$ cat src/rtl/console_pkg.sv
// Shared console panel constants: key/switch bit positions, scan row numbers
// and the scan state encoding.
package console_pkg;

  localparam int unsigned WORD_W = 36;

  localparam int unsigned KEY_START     = 0;
  localparam int unsigned KEY_READ_IN   = 1;
  localparam int unsigned KEY_MEM_CONT  = 2;
  localparam int unsigned KEY_INST_CONT = 3;
  localparam int unsigned KEY_MEM_STOP  = 4;
  localparam int unsigned KEY_INST_STOP = 5;
  localparam int unsigned KEY_EXEC      = 6;
  localparam int unsigned KEY_IO_RESET  = 7;
  localparam int unsigned KEY_DEP       = 8;
  localparam int unsigned KEY_DEP_NXT   = 9;
  localparam int unsigned KEY_EX        = 10;
  localparam int unsigned KEY_EX_NXT    = 11;
  localparam int unsigned NKEYS         = KEY_EX_NXT + 1;

  localparam int unsigned SW_ADDR_STOP     = 0;
  localparam int unsigned SW_MEM_DISABLE   = 1;
  localparam int unsigned SW_REPEAT        = 2;
  localparam int unsigned SW_POWER         = 3;
  localparam int unsigned SW_RIM_MAINT     = 4;
  localparam int unsigned SW_REPEAT_BYPASS = 5;
  localparam int unsigned SW_ART3_MAINT    = 6;
  localparam int unsigned SW_SCT_MAINT     = 7;
  localparam int unsigned SW_SPLIT_CYC     = 8;
  localparam int unsigned NSW              = SW_SPLIT_CYC + 1;

  localparam int unsigned ROW_DATASW = 0;
  localparam int unsigned ROW_MAS    = 1;
  localparam int unsigned ROW_KEYS   = 2;

  typedef enum logic [1:0] {
    LOAD  = 2'd0,
    SHIFT = 2'd1,
    LATCH = 2'd2
  } scan_state_t;

endpackage

$ cat src/rtl/console_key_debounce.sv
// One console key: frame-rate debounce counter with a one-clock press pulse.
module console_key_debounce
  import console_pkg::*;
#(
  parameter int unsigned DEB = 3
) (
  input  logic clk,
  input  logic reset,
  input  logic en,
  input  logic sample,
  output logic pulse
);

  localparam int unsigned CNT_W = 3;

  logic [CNT_W-1:0] cnt;
  logic             level;

  // Toggle only after DEB consecutive disagreeing samples; pulse on press only.
  always_ff @(posedge clk) begin
    if (reset) begin
      cnt   <= '0;
      level <= 1'b0;
      pulse <= 1'b0;
    end else begin
      pulse <= 1'b0;
      if (en) begin
        if (sample == level) begin
          cnt <= '0;
        end else if (cnt == CNT_W'(DEB - 1)) begin
          cnt   <= '0;
          level <= ~level;
          pulse <= ~level;
        end else begin
          cnt <= cnt + 1'b1;
        end
      end
    end
  end

endmodule

$ cat src/rtl/console_panel_scan.sv
// Console front-panel scanner: shifts light rows out and switch/key rows in.
// Optional CONSOLE_LAMP_TEST_EN adds lamp_test, forcing all lamps on.
module console_panel_scan
  import console_pkg::*;
#(
  parameter int unsigned NROWS  = 16,
  parameter int unsigned CLKDIV = 4,
  parameter int unsigned DEB    = 3
) (
  input  logic         clk,
  input  logic         reset,
  output logic [3:0]   lrow,
  input  logic [0:35]  lword,
`ifdef CONSOLE_LAMP_TEST_EN
  input  logic         lamp_test,
`endif
  output logic         p_sclk,
  output logic         p_sdata,
  output logic         p_latch,
  input  logic         p_sdin,
  output logic [0:35]  datasw,
  output logic [18:35] mas,
  output logic [0:8]   sw,
  output logic [0:11]  keys,
  output logic         frame
);

  localparam int unsigned DIV_W = $clog2(2 * CLKDIV);
  localparam logic [DIV_W-1:0] DIV_RISE   = DIV_W'(CLKDIV - 1);
  localparam logic [DIV_W-1:0] DIV_HI     = DIV_W'(CLKDIV);
  localparam logic [DIV_W-1:0] DIV_COMMIT = DIV_W'(2 * CLKDIV - 2);
  localparam logic [DIV_W-1:0] DIV_LAST   = DIV_W'(2 * CLKDIV - 1);
  localparam logic [3:0]       LROW_LAST  = 4'(NROWS - 1);

  scan_state_t      state;
  logic [DIV_W-1:0] div;
  logic [5:0]       bitcnt;
  logic [0:35]      shreg;
  logic [0:35]      insr;
  logic [0:35]      cap_datasw;
  logic [18:35]     cap_mas;
  logic [0:8]       cap_sw;
  logic [0:11]      cap_keys;
  logic [0:35]      load_word_c;
  logic [0:35]      row_in_c;
  logic             sample_c;
  logic             commit_c;

`ifdef CONSOLE_LAMP_TEST_EN
  assign load_word_c = lamp_test ? '1 : lword;
`else
  assign load_word_c = lword;
`endif

  // With CLKDIV=1 the last sample and the row end share a cycle, so capture sees it.
  assign sample_c = (state == SHIFT) && (div == DIV_HI);
  assign row_in_c = sample_c ? {insr[1:35], p_sdin} : insr;
  assign commit_c = (state == LATCH) && (div == DIV_COMMIT);
  assign p_sdata  = shreg[0];

  always_ff @(posedge clk) begin
    if (reset) begin
      state      <= LOAD;
      lrow       <= '0;
      div        <= '0;
      bitcnt     <= '0;
      shreg      <= '0;
      insr       <= '0;
      cap_datasw <= '0;
      cap_mas    <= '0;
      cap_sw     <= '0;
      cap_keys   <= '0;
      p_sclk     <= 1'b0;
      p_latch    <= 1'b0;
      datasw     <= '0;
      mas        <= '0;
      sw         <= '0;
      frame      <= 1'b0;
    end else begin
      frame <= 1'b0;
      unique case (state)
        LOAD: begin
          shreg  <= load_word_c;
          div    <= '0;
          bitcnt <= '0;
          p_sclk <= 1'b0;
          state  <= SHIFT;
        end
        SHIFT: begin
          if (sample_c) begin
            insr  <= row_in_c;
            shreg <= {shreg[1:35], 1'b0};
          end
          if (div == DIV_LAST) begin
            div    <= '0;
            p_sclk <= 1'b0;
            if (bitcnt == 6'd35) begin
              if (lrow == 4'(ROW_DATASW)) begin
                cap_datasw <= row_in_c;
              end else if (lrow == 4'(ROW_MAS)) begin
                cap_mas <= row_in_c[0:17];
                cap_sw  <= row_in_c[18:26];
              end else if (lrow == 4'(ROW_KEYS)) begin
                cap_keys <= row_in_c[0:11];
              end
              if (lrow == LROW_LAST) begin
                p_latch <= 1'b1;
                state   <= LATCH;
              end else begin
                lrow  <= lrow + 4'd1;
                state <= LOAD;
              end
            end else begin
              bitcnt <= bitcnt + 6'd1;
            end
          end else begin
            div    <= div + 1'b1;
            p_sclk <= (div >= DIV_RISE);
          end
        end
        LATCH: begin
          // Outputs land so they are visible during the final latch cycle.
          if (commit_c) begin
            datasw <= cap_datasw;
            mas    <= cap_mas;
            sw     <= cap_sw;
            frame  <= 1'b1;
          end
          if (div == DIV_LAST) begin
            div     <= '0;
            p_latch <= 1'b0;
            lrow    <= '0;
            state   <= LOAD;
          end else begin
            div <= div + 1'b1;
          end
        end
        default: state <= LOAD;
      endcase
    end
  end

  for (genvar k = 0; k < NKEYS; k++) begin : g_key
    console_key_debounce #(.DEB(DEB)) u_deb (
      .clk    (clk),
      .reset  (reset),
      .en     (commit_c),
      .sample (cap_keys[k]),
      .pulse  (keys[k])
    );
  end

endmodule

$ cat config.mk
export PLATFORM = asap7
export DESIGN_NAME = console_panel_scan
export DESIGN_NICKNAME = d
export VERILOG_FILES = /design/src/rtl/console_pkg.sv /design/src/rtl/console_key_debounce.sv /design/src/rtl/console_panel_scan.sv
export SDC_FILE = /design/constraint.sdc
export NUM_CORES = 1
export LEC_CHECK = 0
export BUFFER_PORTS_ARGS = -buffer_cell BUFx4_ASAP7_75t_R
export CORE_MARGIN = 0.5
export CORE_UTILIZATION = 50
export CORNER = BC
export CTS_CLUSTER_DIAMETER = 40
export DETAILED_ROUTE_END_ITERATION = 7
export PLACE_DENSITY = 0.73
export SLEW_MARGIN = 20
export SYNTH_ARGS = -nofsm -noshare
export SYNTH_HDL_FRONTEND = slang
export SYNTH_SLANG_ARGS = --single-unit
$ cat constraint.sdc
# times in ps, capacitances in fF
create_clock -name clk -period 220 [get_ports clk]
set_input_delay 11 -clock clk [delete_from_list [all_inputs] [get_ports clk]]
set_output_delay 11 -clock clk [all_outputs]
set_load 1 [all_outputs]
==> results.sh <==
export IMPL_clock_latency_ps=71
export IMPL_synth_fa_ha_area_frac=0
export IMPL_htree_levels=2
export IMPL_vdd_ir_drop_worst_mv=4.93
export IMPL_fp_coreArea_um2=359
export IMPL_finalHoldViolCount=0
export IMPL_startpoint_type="register"
export IMPL_power_total_mw=3.85
export IMPL_timing_hold_ws_ps=3.06
export IMPL_die_w_um=20.1
export IMPL_top_usage_layer="M2"
export IMPL_max_freq_ghz=4.42
export IMPL_avgRoutedWirePerCell_um=1.81
export IMPL_die_h_um=20.1
export IMPL_drt_iter0_drc=391
export IMPL_first_pass_iters=4
export IMPL_synth_top_area_frac=0.461
export IMPL_stdcell_count=1710
export IMPL_overflow=0
export IMPL_status="complete, but fails checks"
export IMPL_worstSetupPathType="register to register"
export IMPL_gp_congestion=0.534
export IMPL_row_count=70
export IMPL_ys_types=31
export IMPL_drive_gt1_frac=0.445
export IMPL_clkSlewWorstSetupHoldPaths_ps=12
export IMPL_clock_skew_ps=5.31
export IMPL_crit_arrival_ps=289
export IMPL_clk_path_buf_depth=3
export IMPL_ys_top_cells_by_area="DFFHQNx1 46%, OA211x2 12%, NAND2x1 9.6%"
export IMPL_crit_fanout=75
export IMPL_use_m3=0.185
export IMPL_start_util=0.507
export IMPL_grtUsageTotal=0.0908
export IMPL_antenna_cells=0
export IMPL_yosys_area_top_type="DFFHQNx1"
export IMPL_syn_nets=1362
export IMPL_yosys_register_bits=288
export IMPL_p_per_area_nw_per_um2=18000
export IMPL_synth_compound_area_frac=0.229
export IMPL_setup_ws_ps=-6.07
export IMPL_drtAntennaViolNets=0
export IMPL_fin_crit_ps=226
export IMPL_cts_sinks=288
export IMPL_nets=1586
export IMPL_fin_setup_tns_ps=-11.8
export IMPL_p_leak_nw=149
export IMPL_cts_buffers=35
export IMPL_die_area_um2=403
export IMPL_fin_area_um2=214
export IMPL_yosys_area_share_simple=0.207
export IMPL_grtUsagem4=0.0208
export IMPL_grt_first_pass_wirelength_um=5070
export IMPL_grt_max_degree=124
export IMPL_drc=0
export IMPL_grt_pass1_vias=11200
export IMPL_syn_area_um2=182
export IMPL_setup_viol=6
export IMPL_ys_warn_count=1
export IMPL_tightest_slew_ps=192
export IMPL_slowest_delay_ps=51
export IMPL_slew_headroom=0.399
export IMPL_post_dp_cell_area_um2=196
export IMPL_synth_xor_area_frac=0.0150
export IMPL_vias_per_cell=6.98
export IMPL_dp_cells=1523
export IMPL_synth_comb_area_leader="compound AO/OA/AOI/OAI gates"
export IMPL_portBuffers=121
export IMPL_ys_seq_area_frac=0.461
export IMPL_cts_tree="done"
export IMPL_post_route_period_util=1.03
export IMPL_violations="negative setup slack"
export IMPL_vias=11900
export IMPL_crit_slowest_cell="OA211x2"
export IMPL_m2_usage=0.215
export IMPL_synth_area_per_cell_um2=0.138
export IMPL_slew_violations=0
export IMPL_cp_cell_sequence="INVx2 > NAND2x2 > BUFx10 > OA211x2 > AOI211x1 > BUFx2"
export IMPL_root_buffer="BUFx4"
export IMPL_num_io_pins=122
export IMPL_syn2layout_area_growth_pct=17.7
export IMPL_dpl_hpwl_um=1950
export IMPL_netlist_instances=1323
export IMPL_wl_um=3090
export IMPL_max_cap_violations=0
export IMPL_min_path_type="input port to register"
export IMPL_critPathRequiredTime_ps=283
export IMPL_crit_path_end_kind="register"
## final timing paths
| path | start | to | slack [ps] | depth (start not counted) |
|---|---|---|---|---|
| max reg2reg | state[0] | shreg[4] | -6 | 6 |
| max | state[0] | shreg[4] | -6 | 6 |
| min reg2reg | p_latch | p_latch | 37 | 1 |
| min | lword[10] | shreg[10] | 3 | 6 |
## metrics by stage
stage / util / setup WS [ps]
2_1_floorplan: - / -11.4
3_3_place_gp: 0.544 / 5.09
3_5_place_dp: 0.544 / 3.10
4_1_cts: 0.591 / 5.64
5_1_grt: 0.596 / -4.17
6_report: 0.596 / -6.07
## final cells by class
type                       count  area, µm²
sequential                   288       84.0
clock inverter                 2      0.146
timing repair buffer         295       28.0
multi-input combinational    784       83.3
clock buffer                  58       8.37
fill                        1727        145
inverter                     143       6.30
tap                          140       4.08
## worst max-delay path, delay by kind of cell (launching register included)
kind	cells	cell delay, ps
compound gates	2	63
buf+inv	3	53
flops	1	44
simple gates	1	10
## kinds of logic after synthesis
logic type,count (synthesis)
xor gates and xnor gates,17
DFF,288
buffers and inverters,252
and+or+nand+nor,418
AOI/OAI and AO/OA,348
## timing repair
| action | in CTS | in global routing |
|---|---|---|
| gates resized for setup | 0 | 6 |
| setup buffers | 0 | 11 |
| hold buffers | 114 | 0 |
| endpoints found under the hold margin | 77 | 0 |
| setup endpoints to repair | 0 | 54 |
## layout by cell type, fill, tap and decap left out, types with 9 or more instances in the layout
cell type / instances
AOI211x1: 39
OA211x2: 181
BUFx2: 127
OR3x1: 31
BUFx6f: 16
DFFHQNx1: 288
AND2x2: 84
BUFx4: 126
AND3x1: 38
BUFx8: 31
NAND2x2: 15
AND4x1: 15
AO21x1: 25
OR4x1: 11
INVx1: 141
XNOR2x2: 9
AOI21x1: 54
AND5x1: 9
NAND2x1: 185
BUFx3: 39
OA21x2: 36
NOR2x1: 16
## sequential cells by signal (all words and copies together) (netlist names), 12 cells and up
| name | cells |
|---|---|
| g_key.u_deb.cnt | 36 |
| g_key.u_deb.level | 12 |
| cap_datasw | 36 |
| cap_mas | 18 |
| datasw | 36 |
| cap_keys | 12 |
| g_key.u_deb.pulse | 12 |
| mas | 18 |
| shreg | 36 |
| insr | 36 |
## synthesized netlist by cell type, drive strengths merged
library cell    n
AND2           84
AND3           38
AND4           15
AND5           10
AO21           25
AO32            3
AOI21          54
AOI211         39
BUF           109
DFFHQN        288
INV           143
NAND2         200
NAND3           1
NOR2           16
NOR3            1
OA21           35
OA211         181
OA22            2
OAI21           8
OAI22           1
OR2             2
OR3            32
OR4            11
OR5             8
XNOR2           9
XOR2            8
## layer usage
metal  wire length [µm]  vias up
M7                    0        -
M6                    0        0
M5                   91        0
M4                  189      124
M3                 1550      478
M2                 1260     6394
M1                    -     4943
## power by group
group	internal, mW	switching [mW]	leakage (nW)
combinational	0.105	0.0948	94.3
sequential	2.00	0.0127	47.4
clock	0.933	0.702	7.06
Power figures use the tool's default switching activity.
